===== config.mk =====
export PLATFORM = ihp-sg13g2
export DESIGN_NAME = exec_unit
export DESIGN_NICKNAME = d
export VERILOG_FILES = /design/src/rtl/vtisa_pkg.sv /design/src/rtl/exec_alu.sv /design/src/rtl/exec_unit.sv
export SDC_FILE = /design/constraint.sdc
export NUM_CORES = 1
export LEC_CHECK = 0
export ABC_AREA = 1
export BUFFER_PORTS_ARGS = -buffer_cell sg13g2_buf_2
export CORE_MARGIN = 35
export CORE_UTILIZATION = 45
export CTS_BUF_LIST = sg13g2_buf_4 sg13g2_buf_8
export CTS_CLUSTER_DIAMETER = 40
export DETAILED_ROUTE_END_ITERATION = 12
export PLACE_DENSITY = 0.79
export SYNTH_ARGS = -nofsm -noshare
export SYNTH_HDL_FRONTEND = slang
export SYNTH_SLANG_ARGS = --single-unit

===== constraint.sdc =====
create_clock -name clk -period 1.8 [get_ports clk]
set_clock_uncertainty 0.15 [all_clocks]
set_input_delay 0.18 -clock clk [delete_from_list [all_inputs] [get_ports clk]]
set_output_delay 0.18 -clock clk [all_outputs]
set_load 0.05 [all_outputs]

===== src/rtl/vtisa_pkg.sv =====
// Shared ISA definitions: opcode encodings and execution-unit state type.
package vtisa_pkg;

    localparam logic [4:0] OP_LI   = 5'd0;
    localparam logic [4:0] OP_ADDI = 5'd1;
    localparam logic [4:0] OP_ADD  = 5'd2;
    localparam logic [4:0] OP_SUB  = 5'd3;
    localparam logic [4:0] OP_AND  = 5'd4;
    localparam logic [4:0] OP_OR   = 5'd5;
    localparam logic [4:0] OP_XOR  = 5'd6;
    localparam logic [4:0] OP_SHL  = 5'd7;
    localparam logic [4:0] OP_SHR  = 5'd8;
    localparam logic [4:0] OP_LD   = 5'd9;
    localparam logic [4:0] OP_ST   = 5'd10;

    typedef enum logic [1:0] {
        IDLE = 2'd0,
        WB   = 2'd1,
        MEM  = 2'd2
    } state_t;

endpackage


===== src/rtl/exec_alu.sv =====
// Combinational ALU: result, carry/borrow and zero for the register-class opcodes.
module exec_alu
    import vtisa_pkg::*;
#(
    parameter int DATA_W = 8,
    parameter int IMM_W  = 3
) (
    input  logic [4:0]        opcode,
    input  logic [IMM_W-1:0]  imm,
    input  logic [DATA_W-1:0] reg_data,
    input  logic [DATA_W-1:0] acc,
    output logic [DATA_W-1:0] result,
    output logic              carry,
    output logic              zero,
    output logic              is_alu
);

    logic [DATA_W-1:0] imm_ext;
    logic [DATA_W:0]   sum_imm;
    logic [DATA_W:0]   sum_reg;
    logic [DATA_W:0]   diff;

    assign imm_ext = DATA_W'(imm);
    assign sum_imm = {1'b0, acc} + {1'b0, imm_ext};
    assign sum_reg = {1'b0, acc} + {1'b0, reg_data};
    // Top bit of the widened difference is the unsigned borrow (acc < reg_data).
    assign diff    = {1'b0, acc} - {1'b0, reg_data};

    // Opcode decode and result/flag selection.
    always_comb begin
        result = '0;
        carry  = 1'b0;
        is_alu = 1'b1;
        case (opcode)
            OP_LI:   result = imm_ext;
            OP_ADDI: {carry, result} = sum_imm;
            OP_ADD:  {carry, result} = sum_reg;
            OP_SUB:  {carry, result} = diff;
            OP_AND:  result = acc & reg_data;
            OP_OR:   result = acc | reg_data;
            OP_XOR:  result = acc ^ reg_data;
            OP_SHL: begin
                result = {acc[DATA_W-2:0], 1'b0};
                carry  = acc[DATA_W-1];
            end
            OP_SHR: begin
                result = {1'b0, acc[DATA_W-1:1]};
                carry  = acc[0];
            end
            default: is_alu = 1'b0;
        endcase
        zero = (result == '0);
    end

endmodule


===== src/rtl/exec_unit.sv =====
// Execution unit: runs ALU ops in one writeback cycle, LD/ST through a
// req/ack memory handshake with timeout, flags illegal opcodes as errors.
module exec_unit
    import vtisa_pkg::*;
#(
    parameter int DATA_W      = 8,
    parameter int ADDR_W      = 8,
    parameter int IMM_W       = 3,
    parameter int MEM_TIMEOUT = 15
) (
    input  logic              clk,
    input  logic              reset,
    input  logic              instr_valid,
    output logic              instr_ready,
    input  logic [4:0]        opcode,
    input  logic [IMM_W-1:0]  imm,
    input  logic [DATA_W-1:0] reg_data,
    input  logic [DATA_W-1:0] acc,
    input  logic [ADDR_W-1:0] pc,
    output logic              mem_req,
    output logic              mem_we,
    output logic [ADDR_W-1:0] mem_addr,
    output logic [DATA_W-1:0] mem_wdata,
    input  logic [DATA_W-1:0] mem_rdata,
    input  logic              mem_ack,
    output logic              acc_we,
    output logic [DATA_W-1:0] new_acc,
    output logic              carry,
    output logic              zero,
    output logic              done,
    output logic              err
);

    localparam int CNT_W = $clog2(MEM_TIMEOUT + 1);
    localparam logic [CNT_W-1:0] CNT_LAST = CNT_W'(MEM_TIMEOUT - 1);

    state_t            state;
    logic [CNT_W-1:0]  cnt;
    logic              is_ld;
    logic [DATA_W-1:0] acc_q;

    logic [DATA_W-1:0] alu_result;
    logic              alu_carry;
    logic              alu_zero;
    logic              alu_valid;

    // The ALU sees the operands on the accepting edge; its result is latched
    // there, which equals computing from captured operands one cycle later.
    exec_alu #(
        .DATA_W (DATA_W),
        .IMM_W  (IMM_W)
    ) u_alu (
        .opcode   (opcode),
        .imm      (imm),
        .reg_data (reg_data),
        .acc      (acc),
        .result   (alu_result),
        .carry    (alu_carry),
        .zero     (alu_zero),
        .is_alu   (alu_valid)
    );

    assign instr_ready = (state == IDLE);
    assign mem_addr    = (state == MEM) ? ADDR_W'(acc_q) : pc;

    // Control FSM with registered handshake, writeback and flag outputs.
    always_ff @(posedge clk) begin
        if (reset) begin
            state     <= IDLE;
            cnt       <= '0;
            is_ld     <= 1'b0;
            acc_q     <= '0;
            mem_req   <= 1'b0;
            mem_we    <= 1'b0;
            mem_wdata <= '0;
            acc_we    <= 1'b0;
            new_acc   <= '0;
            carry     <= 1'b0;
            zero      <= 1'b0;
            done      <= 1'b0;
            err       <= 1'b0;
        end else begin
            case (state)
                IDLE: begin
                    acc_we <= 1'b0;
                    done   <= 1'b0;
                    err    <= 1'b0;
                    if (instr_valid) begin
                        acc_q <= acc;
                        cnt   <= '0;
                        if (opcode == OP_LD || opcode == OP_ST) begin
                            state   <= MEM;
                            mem_req <= 1'b1;
                            mem_we  <= (opcode == OP_ST);
                            is_ld   <= (opcode == OP_LD);
                            if (opcode == OP_ST)
                                mem_wdata <= reg_data;
                        end else if (alu_valid) begin
                            state   <= WB;
                            acc_we  <= 1'b1;
                            done    <= 1'b1;
                            new_acc <= alu_result;
                            carry   <= alu_carry;
                            zero    <= alu_zero;
                        end else begin
                            state <= WB;
                            done  <= 1'b1;
                            err   <= 1'b1;
                        end
                    end
                end
                WB: begin
                    acc_we <= 1'b0;
                    done   <= 1'b0;
                    err    <= 1'b0;
                    state  <= IDLE;
                end
                MEM: begin
                    if (mem_ack) begin
                        mem_req <= 1'b0;
                        mem_we  <= 1'b0;
                        done    <= 1'b1;
                        state   <= WB;
                        if (is_ld) begin
                            acc_we  <= 1'b1;
                            new_acc <= mem_rdata;
                            zero    <= (mem_rdata == '0);
                        end
                    end else if (cnt == CNT_LAST) begin
                        mem_req <= 1'b0;
                        mem_we  <= 1'b0;
                        done    <= 1'b1;
                        err     <= 1'b1;
                        state   <= WB;
                    end else begin
                        cnt <= cnt + CNT_W'(1);
                    end
                end
                default: state <= IDLE;
            endcase
        end
    end

endmodule


==> results by group, run 1 <==
Job
  – Max Cap Viol: 0

Logic synthesis
  – Syn_area_per_cell: 11.99 um2
  – Synth area leader: dfrbpq_1
  – Most used DFF post-synth: dfrbpq_1
  – Sequential area share after synthesis: 33.45%
  – Syn Std Cell Area: 5565 um2
  – Cells after synthesis: 464
  – Most frequent cell after synthesis: inv_1
  – Syn. warnings: 1
  – Post-synthesis cell type count: 34
  – Yosys top cell area share: 33.45%
  – Synth area leaders: dfrbpq_1 33%, nand2_1 8.9%, a21oi_1 7.8%
  – Synth cell count leaders: 73 x inv_1, 68 x nand2_1, 48 x a21oi_1
  – Flops & latches, synth: 38

Die
  – Rows: 28
  – # IOs: 76
  – Die Y: 181.2 um
  – Core area: 11,740 um2
  – Die area: 32,840 um2
  – Effective utilization at floorplan: 47.42%
  – Tapcell count: 0
  – Die Wd: 181.2 um

Routing
  – Routed Antenna Nets: 0
  – Metal4 WL post-DR: 597 um
  – Via count: 3,544
  – DR WL Metal3: 6358 um
  – Vias/cell: 5.707
  – Drt pass-1 iters: 5
  – WL per Instance: 23.50 um
  – DRT Metal2 WL: 7638 um
  – Initial drt markers: 178
  – Final wirelength: 14,600 um
  – Residual DRC: 0

Critical path
  – Startpoint Class: input pin
  – Worst setup endpoint: zero
  – FF-to-FF path depth: 13
  – Critical path class: input pin to flop
  – Worst R2R Start: state[1]
  – Crit. End Element: flop
  – Worst path required time: 1760 ps
  – Worst Path Max Fanout: 5
  – Slowest CP cell: o21ai_1
  – Most used cell, CP: nand2_1
  – Critical path arrival: 1600 ps
  – CP Launch Point: acc[1]
  – Critical Path Max Stage Delay: 170 ps
  – Cells along the critical path: buf_2 > buf_2 > nor2_1 > o21ai_1 > nand2_2 > nand2_2 > nand2_2 > nand2_1 > nand2_1 > nand2_1 > nand2_2 > nand2_1 > nand2_2 > nand2_1 > nand2_1 > nor2b_1 > nor2b_2 > and2_1 > nand2_1 > a21oi_2
  – R2r endpoint: zero
  – Flop2flop setup slack: 250 ps

Power
  – Leakage power figure: 330.9 nW
  – Total power: 1.976 mW
  – Worst vdd ir: 4.900 mV
  – Pwr/cell area: 288.7 nW/um2

Global routing
  – Largest net degree at the start of global routing: 9
  – First-pass GRT wire length: 22,460 um
  – Grt ovf: 0
  – Gr usage total: 5.844%
  – Initial antenna violation count: 0
  – Vias in the first global route: 3,477

Placed design
  – DP Wirelength: 12,560 um
  – GPL Wtd Cong: 0.5400
  – Port Buffers: 75

CTS
  – CTS buffer count: 9
  – Worst-Skew Late Latency: 220 ps
  – CTS sink cnt: 38
  – Clk root buf: buf_4
  – CTS Hold Bufs: 0
  – CTS tree: done
  – Post-cts sizing count: 0
  – Deepest clock path buffer count: 2
  – H-tree depth: 3
  – Clock Pin Slew Worst Setup and Hold Paths: 40 ps
  – Post-CTS Setup Bufs: 0

Timing
  – # setup viols final: 0
  – RSZ-0062 raised after global routing: false
  – Slew Limit Headroom: 87.50%
  – Final Critical Period: 1645 ps
  – Fmax: 0.6078 GHz
  – Hold Fails Final Rpt: 0
  – WHS: 24.55 ps
  – Max-fanout violation count: 0
  – Measured slew at the worst slew-check pin: 313.4 ps
  – Final Cycle Share: 91.40%
  – Max-slew violations: 0

Min path
  – Hold Path Class: input pin to flop
  – Hold_sp: instr_valid

Layout
  – Final net count: 665
  – Layout area overhead: 22.99%
  – Share of cells above drive strength 1: 20.13%
  – Antenna cells: 0
  – Fillcell total: 705

Outcome
  – Status: finished, final reports clean
-- cells in the final DEF (no fill, tap or decap), drive strengths merged, types with 7 or more instances in the layout --
cell / Yosys / routed
buf: 17 / 135
nand2: 88 / 88
inv: 75 / 77
a21oi: 50 / 50
nor2: 49 / 49
o21ai: 42 / 42
dfrbpq: 38 / 38
tiehi: 1 / 38
nand3: 30 / 30
nor3: 11 / 11
a22oi: 9 / 9
nand2b: 8 / 8
mux2: 7 / 7
-- layer usage --
metal | track usage, % | part of all wire [%] | vias to the layer above
Metal5 | 0 | 0 | -
Metal4 | 0.1179 | 4.1 | 0
Metal3 | 9.127 | 44 | 129
Metal2 | 14.72 | 52 | 1586
Metal1 | - | - | 1829
-- stage by stage --
step | std cells | instance area [um2] | utilization (%) | setup WS (ps) | setup TNS [ps]
finish | 621 | 6844 | 58.32 | 154.7 | 0
global placement | 610 | 6699 | 57.08 | -7.273 | -12.92
global route | 621 | 6844 | 58.32 | 36.29 | 0
CTS | 621 | 6840 | 58.29 | 47.48 | 0
detailed placement | 610 | 6699 | 57.08 | -55.39 | -121.1
floorplan | 501 | 5833 | - | 183.3 | 0
-- final cells by class --
class / count / area [um2] / area share (%)
Inverter: 75 / 411.9 / 6.018
Tie cell: 38 / 275.8 / 4.030
Clock buffer: 9 / 130.6 / 1.909
Multi-Input combinational cell: 333 / 3088 / 45.12
Clock inverter: 2 / 10.89 / 0.1591
Sequential cell: 38 / 1862 / 27.20
Timing Repair Buffer: 126 / 1065 / 15.56
-- logic make-up (layout without fill, tap and decap cells) --
kind of cell / count (synthesis) / count (layout) / synth area share, %
and+or+nand+nor: 211 / 211 / 32.74
AOI/OAI and AO/OA: 110 / 110 / 19.17
muxes: 7 / 7 / 2.283
other: 1 / 38 / 0.1304
xor gates and xnor gates: 5 / 5 / 1.304
buffers and inverters: 92 / 212 / 10.92
DFF: 38 / 38 / 33.45
-- worst max-delay path, delay by kind of cell --
| kind | cells | cell delay (ps) |
|---|---|---|
| AO/OA/AOI/OAI | 2 | 230 |
| AND/OR/NAND/NOR | 16 | 1010 |
| buffers and inverters | 2 | 190 |
-- sequential cells by signal, summed over array words and instances (netlist names) --
signal / cells
acc_q: 8
acc_we: 1
carry: 1
cnt: 4
done: 1
err: 1
is_ld: 1
mem_req: 1
mem_wdata: 8
mem_we: 1
new_acc: 8
state: 2
zero: 1
-- worst min-delay path by stage --
stage	end	cells past startpoint
5_1_grt	done	3
3_5_place_dp	mem_wdata[0]	2
6_report	done	3
3_3_place_gp	mem_wdata[2]	2
2_1_floorplan	acc_q[2]	2
4_1_cts	new_acc[0]	3
-- where the power goes --
group          switching, mW  internal (mW)
Combinational          0.263          0.140
Sequential            0.0137           1.19
Clock                  0.183          0.186
Total                  0.460           1.52
Note: power is estimated with default switching activity, not from simulation.
==> run 2: changes to the inputs <==
--- a/config.mk
+++ b/config.mk
@@ -7,12 +7,15 @@
 export LEC_CHECK = 0
 export ABC_AREA = 1
 export BUFFER_PORTS_ARGS = -buffer_cell sg13g2_buf_2
+export CELL_PAD_IN_SITES_DETAIL_PLACEMENT = 0
+export CELL_PAD_IN_SITES_GLOBAL_PLACEMENT = 1
 export CORE_MARGIN = 35
-export CORE_UTILIZATION = 45
+export CORE_UTILIZATION = 42
 export CTS_BUF_LIST = sg13g2_buf_4 sg13g2_buf_8
 export CTS_CLUSTER_DIAMETER = 40
 export DETAILED_ROUTE_END_ITERATION = 12
-export PLACE_DENSITY = 0.79
+export PLACE_DENSITY = 0.94
+export RECOVER_POWER = 25
 export SYNTH_ARGS = -nofsm -noshare
 export SYNTH_HDL_FRONTEND = slang
 export SYNTH_SLANG_ARGS = --single-unit
==> run 2 against run 1 <==
  * Largest cell class unchanged
  * Total power fell by 0.25%
  * Utilization fell by 4.4 points
  * Sequential cell count unchanged
  * Count of clock-buffer cells in the layout unchanged
  * Critical path type is now flop to primary output
==> results by group, run 2 (synthesized netlist as in run 1, its figures left out) <==
Routing
  – Residual DRC: 0 (unchanged)
  – Initial drt markers: 167 (-6.2%)
  – Drt pass-1 iters: 4 (-1)
  – WL per Instance: 23.54 um (+0.16%)
  – Routed Antenna Nets: 0 (unchanged)
  – Final wirelength: 14,500 um (-0.65%)
  – Via count: 3,412 (-3.7%)
  – Vias/cell: 5.539 (-2.9%)

Layout
  – Biggest regs: acc_q: 8 flops, mem_wdata: 8 flops, new_acc: 8 flops
  – Antenna cells: 0 (unchanged)
  – Commonest non-fill, non-tap cells in the layout: 75 x inv_1, 68 x nand2_1, 65 x buf_2
  – Share of cells above drive strength 1: 17.37% (-2.8 points)
  – Sequential cell area: 1862 um2 (unchanged)
  – Fillcell total: 800 (+13%)
  – Final net count: 660 (-0.75%)
  – Area occupied by multi-input gates: 3088 um2 (unchanged)
  – Layout area overhead: 21.75%
  – Most common cell after layout, fill and taps aside: inv_1
  – Fin util: 53.87% (-4.4 points)

Die
  – Die area: 34,260 um2 (+4.4%)
  – Tapcell count: 0 (unchanged)
  – Die Wd: 185.1 um (+2.2%)
  – Die Y: 185.1 um (+2.2%)
  – Rows: 29 (+3.6%)
  – # IOs: 76 (unchanged)
  – Core area: 12,580 um2 (+7.2%)
  – Effective utilization at floorplan: 44.25% (-3.2 points)

CTS
  – CTS buffer count: 9 (unchanged)
  – Clk root buf: buf_4
  – Worst-Skew Late Latency: 220 ps (about the same)
  – Clock Pin Slew Worst Setup and Hold Paths: 40 ps (about the same)
  – CTS Hold Bufs: 0 (unchanged)
  – H-tree depth: 3 (unchanged)
  – Deepest clock path buffer count: 2 (unchanged)
  – CTS sink cnt: 38 (unchanged)
  – Post-CTS Setup Bufs: 0 (unchanged)
  – CTS tree: done

Timing
  – Fmax: 0.6105 GHz (+0.45%)
  – Max-fanout violation count: 0 (unchanged)
  – Slew Limit Headroom: 90.32% (+2.8 points)
  – Final Cycle Share: 91.00% (-0.41 points)
  – # setup viols final: 0 (unchanged)
  – Hold Fails Final Rpt: 0 (unchanged)
  – RSZ-0062 raised after global routing: false
  – Final Critical Period: 1638 ps (-7.326 ps)
  – Max-slew violations: 0 (unchanged)
  – Measured slew at the worst slew-check pin: 242.7 ps (-70.77 ps)
  – Worst setup margin: 162.1 ps (+7.326 ps)

Critical path
  – Slowest CP cell: dfrbpq_1
  – Cells along the critical path: inv_1 > nor2_1 > buf_1 > buf_2 > mux2_1 > buf_2
  – Worst path required time: 1470 ps (-290 ps)
  – Critical path arrival: 1310 ps (-290 ps)
  – CP Launch Point: state[1]
  – Worst Path Max Fanout: 8 (+3)
  – Worst R2R Start: state[1]
  – Critical path class: flop to primary output
  – Startpoint Class: flop
  – Crit. End Element: primary output
  – Crit path max-delay family: buffers and inverters
  – Most used cell, CP: buf_2
  – Critical Path Max Stage Delay: 190 ps (+20 ps)
  – WP buf/inv: 4 (+2)

Global routing
  – Largest net degree at the start of global routing: 9 (unchanged)
  – Vias in the first global route: 3,363 (-3.3%)
  – First-pass GRT wire length: 22,010 um (-2.0%)
  – Gr usage total: 5.669% (-0.18 points)
  – Initial antenna violation count: 0 (unchanged)
  – Grt ovf: 0 (unchanged)

Placed design
  – Port Buffers: 75 (unchanged)
  – GPL Wtd Cong: 0.5287 (-2.1%)
  – Pre-CTS WS: -4.380 ps (+51.01 ps)
  – DP Wirelength: 12,610 um (+0.35%)

Power
  – Worst vdd ir: 4.433 mV (-9.5%)
  – Leakage power figure: 382.2 nW (+16%)
  – Pwr/cell area: 290.9 nW/um2 (+0.76%)

Job
  – Max Cap Viol: 0 (unchanged)

Outcome
  – Status: finished, final reports clean

Min path
  – Hold_sp: mem_rdata[0]
  – Hold Path Class: input pin to flop
-- run 2: cell types whose count changed in the layout (fill, tap and decap cells not counted) --
cell / change
buf_2: -18
buf_1: +13
-- run 2: worst min-delay path: cells and delay by family --
kind                   cells  cell delay, ps
AOI/OAI and AO/OA          2             130
buffers and inverters      1              60
-- run 2: worst paths after layout --
| check | endpoint | slack, ps | cells past startpoint |
|---|---|---|---|
| min reg2reg | mem_wdata[5] | 140 | 2 |
| min | new_acc[0] | 40 | 3 |
| max reg2reg | zero | 250 | 13 |
| max | mem_addr[0] | 160 | 6 |
-- run 2: area by class of cell --
type,count,area share [%]
inverter,75,6.079
tie,38,4.071
clock inverter,2,0.1607
multi-input combinational,333,45.58
clock buffer,9,1.928
sequential,38,27.48
timing repair buffer,121,14.70
-- run 2: metal layers --
metal	routed length (um)	part of all wire [%]	vias to the layer above	GRT usage, %
Metal2	7577	52	1498	14.49
Metal1	-	-	1822	-
Metal5	0	0	-	0
Metal3	6423	44	92	8.778
Metal4	499	3.4	0	0
-- run 2: per-stage QoR --
stage / std cells / TNS (ps) / cell area (um2) / hold WS [ps] / power (mW)
finish: 616 / 0 / 6775 / 35.74 / 1.971
global route: 616 / 0 / 6775 / 12.61 / 2.072
global placement: 605 / -14.62 / 6662 / 126.6 / 1.607
detailed placement: 605 / -5.558 / 6662 / 130.9 / 1.614
CTS: 616 / 0 / 6804 / 14.52 / 1.992
floorplan: 501 / 0 / 5833 / 119.2 / 1.478
-- run 2: where the power goes --
group          total (mW)  internal [mW]  switching, mW
Combinational       0.396          0.134          0.262
Sequential           1.20           1.19         0.0139
Clock               0.371          0.186          0.185
-- run 2: repair_timing --
action / 4_1_cts / 5_1_grt
resized for setup: 0 / 1
hold endpoints to repair: 0 / 0
setup endpoints to repair: 0 / 6
==> run 3: changes to the inputs <==
--- a/config.mk
+++ b/config.mk
@@ -16,6 +16,8 @@
 export DETAILED_ROUTE_END_ITERATION = 12
 export PLACE_DENSITY = 0.94
 export RECOVER_POWER = 25
+export SLEW_MARGIN = 20
 export SYNTH_ARGS = -nofsm -noshare
 export SYNTH_HDL_FRONTEND = slang
+export SYNTH_HIERARCHICAL = 1
 export SYNTH_SLANG_ARGS = --single-unit
==> run 3 against run 2 <==
  * Synthesized area grew 4.3%
  * Final area grew 17%
  * Synthesized cell count grew 10%
  * Critical path depth is 17 higher
  * Setup slack worse by 140 ps
  * Total power rose by 5.9%
  * Combinational power rose by 26%
  * Critical endpoint is now zero
  * Largest power group unchanged
==> results by group, run 3 <==
Outcome
  – Status: finished, final reports clean

Timing
  – Hold Fails Final Rpt: 0 (unchanged)
  – Final Cycle Share: 98.70% (+7.7 points)
  – Final Critical Period: 1777 ps (+138.6 ps)
  – Max-fanout violation count: 0 (unchanged)
  – Max-slew violations: 0 (unchanged)
  – Measured slew at the worst slew-check pin: 232.7 ps (-9.982 ps)
  – # setup viols final: 0 (unchanged)
  – Fmax: 0.5629 GHz (-7.8%)
  – Slew Limit Headroom: 90.72% (+0.40 points)
  – RSZ-0062 raised after global routing: true

Job
  – Max Cap Viol: 0 (unchanged)

Routing
  – Routed Antenna Nets: 0 (unchanged)
  – Vias/cell: 5.151 (-7.0%)
  – Residual DRC: 0 (unchanged)
  – Initial drt markers: 197 (+18%)
  – Drt pass-1 iters: 4 (unchanged)
  – DR WL Metal3: 6625 um (+3.1%)
  – Via count: 3,879 (+14%)
  – Metal4 WL post-DR: 706 um (+41%)
  – WL per Instance: 20.96 um (-11%)
  – Final wirelength: 15,780 um (+8.8%)
  – DRT Metal2 WL: 8451 um (+12%)

Critical path
  – Critical path class: input pin to flop
  – Critical Path Max Stage Delay: 120 ps (-70 ps)
  – Critical path arrival: 1730 ps (+420 ps)
  – Slowest CP cell: nand2_1
  – Worst Path Max Fanout: 4 (-4)
  – Crit. End Element: flop
  – Startpoint Class: input pin
  – Worst path required time: 1760 ps (+290 ps)
  – FF-to-FF path depth: 8 (-5)
  – Cells along the critical path: buf_4 > buf_8 > nand2_2 > o21ai_1 > nand2_1 > nand2_2 > nand2_2 > nand2_2 > nand2_2 > nand2_2 > nand2_2 > nand2_2 > nand2_2 > nor2b_2 > nor2_2 > nand2_2 > nor2b_2 > nor2b_2 > nor2b_2 > a21oi_2 > nand3_1 > nand2_1 > nor2_1
  – Most used cell, CP: nand2_2

Layout
  – Fillcell total: 822 (+2.8%)
  – Antenna cells: 0 (unchanged)
  – Final net count: 797 (+21%)
  – Layout area overhead: 36.84%
  – Commonest non-fill, non-tap cells in the layout: 130 x buf_1, 72 x nand2_1, 70 x inv_1
  – Fin util: 59.82% (+5.9 points)
  – Share of cells above drive strength 1: 21.12% (+3.7 points)
  – Most common cell after layout, fill and taps aside: buf_1
  – Biggest regs: acc_q: 8 flops, mem_wdata: 8 flops, new_acc: 8 flops

CTS
  – Clk root buf: buf_4
  – Clock Pin Slew Worst Setup and Hold Paths: 40 ps (about the same)
  – CTS tree: done
  – CTS sink cnt: 38 (unchanged)
  – Deepest clock path buffer count: 2 (unchanged)
  – Worst-Skew Late Latency: 220 ps (about the same)
  – CTS buffer count: 9 (unchanged)
  – H-tree depth: 3 (unchanged)

Global routing
  – Gr usage total: 5.778% (+0.11 points)
  – Vias in the first global route: 3,798 (+13%)
  – Largest net degree at the start of global routing: 9 (unchanged)
  – Initial antenna violation count: 0 (unchanged)
  – Grt ovf: 0 (unchanged)
  – First-pass GRT wire length: 24,050 um (+9.3%)

Logic synthesis
  – Most frequent cell after synthesis: nand2_1
  – Synth area leader: dfrbpq_1
  – Yosys top cell area share: 32.06% (-1.4 points)
  – Flops & latches, synth: 38 (unchanged)
  – Syn. warnings: 4 (+3)
  – Synth area leaders: dfrbpq_1 32%, nand2_1 11%, nor2_1 8.9%
  – Sequential area share after synthesis: 32.06% (-1.4 points)
  – Cells after synthesis: 512 (+10%)
  – Post-synthesis cell type count: 32 (-5.9%)
  – Syn_area_per_cell: 11.34 um2 (-5.4%)
  – Synth cell count leaders: 91 x nand2_1, 71 x nor2_1, 69 x inv_1
  – Most used DFF post-synth: dfrbpq_1
  – Syn Std Cell Area: 5806 um2 (+4.3%)

Min path
  – Hold Path Class: input pin to flop
  – Hold Path Cell Cnt: 3 (unchanged)

Placed design
  – DP Wirelength: 13,210 um (+4.7%)
  – GPL Wtd Cong: 0.5361 (+1.4%)
  – Port Buffers: 75 (unchanged)

Die
  – Tapcell count: 0 (unchanged)
  – Die Y: 187.6 um (+1.3%)
  – Die Wd: 187.6 um (+1.3%)
  – Effective utilization at floorplan: 43.72% (-0.53 points)
  – Rows: 30 (+3.4%)
  – # IOs: 76 (unchanged)
  – Die area: 35,180 um2 (+2.7%)
  – Core area: 13,280 um2 (+5.6%)

Power
  – Pwr/cell area: 262.8 nW/um2 (-9.7%)
  – Leakage power figure: 358.6 nW (-6.2%)
  – Total power: 2.088 mW (+5.9%)
  – Worst vdd ir: 4.589 mV (+3.5%)
## run 3: changes by cell type after synthesis, sizes merged, moves of 3 or more
cell    before  now
a21o         4    1
a221oi       5    1
a22oi        9    6
buf         17   12
inv         75   72
mux2         7    0
nand2       88  106
nand2b       8   15
nand3       30   42
nand3b       3    0
nand4        5    1
nor2        49   76
nor2b        6   25
nor4         5    2
## run 3: worst paths after layout
path                                     end  slack [ps]        start
worst max-delay path                    zero          20  reg_data[1]
worst min-delay path            mem_wdata[7]          60  reg_data[7]
worst max register to register  mem_wdata[2]         280     state[1]
worst min register to register      acc_q[4]         150     acc_q[4]
## run 3: final cells by class
| type | instances | area (um2) | area share [%] |
|---|---|---|---|
| multi-input combinational | 389 | 3549 | 44.67 |
| sequential | 38 | 1862 | 23.43 |
| timing repair buffer | 205 | 1715 | 21.58 |
| inverter | 72 | 402.8 | 5.070 |
| tie | 38 | 275.8 | 3.471 |
| clock buffer | 9 | 130.6 | 1.644 |
| clock inverter | 2 | 10.89 | 0.1370 |
## run 3: critical path: cells and delay by family
family / cells / cell delay (ps)
AOI/OAI and AO/OA: 2 / 100
and+or+nand+nor: 19 / 1300
buffers and inverters: 2 / 160
## run 3: through the flow
step	worst slack (ps)	hold WS [ps]	TNS, ps	cell area [um2]	cells
3_3_place_gp	-214.3	130.8	-427.3	7515	731
3_5_place_dp	-212.5	138.3	-588.1	7515	731
4_1_cts	18.44	51.07	0	7673	743
5_1_grt	-84.89	56.78	-107.1	7945	753
2_1_floorplan	51.53	119.0	0	6075	549
6_report	23.43	60.34	0	7945	753
## run 3: repair_timing
item / CTS / global route
setup buffers: 0 / 11
endpoints found under the hold margin: 4 / 0
setup endpoints to repair: 0 / 7
hold buffers: 1 / 0
gates resized for setup: 0 / 52
## run 3: where the power goes
part | total (mW) | switching [mW] | internal [mW]
Clock | 0.391 | 0.204 | 0.187
Combinational | 0.499 | 0.302 | 0.197
Sequential | 1.20 | 0.00955 | 1.19
Total | 2.09 | 0.515 | 1.57
## run 3: logic make-up after synthesis
| logic type | synth area share (%) |
|---|---|
| AOI/OAI and AO/OA | 17.47 |
| xor gates and xnor gates | 1.000 |
| buffers and inverters | 9.063 |
| DFF | 32.06 |
| other | 0.1250 |
| and+or+nand+nor | 40.28 |
## run 3: metal layers
metal	part of all wire (%)	global-route usage (%)	vias up
Metal1	-	-	2117
Metal5	0	0	-
Metal2	54	14.64	1653
Metal3	42	8.944	109
Metal4	4.5	0.1337	0
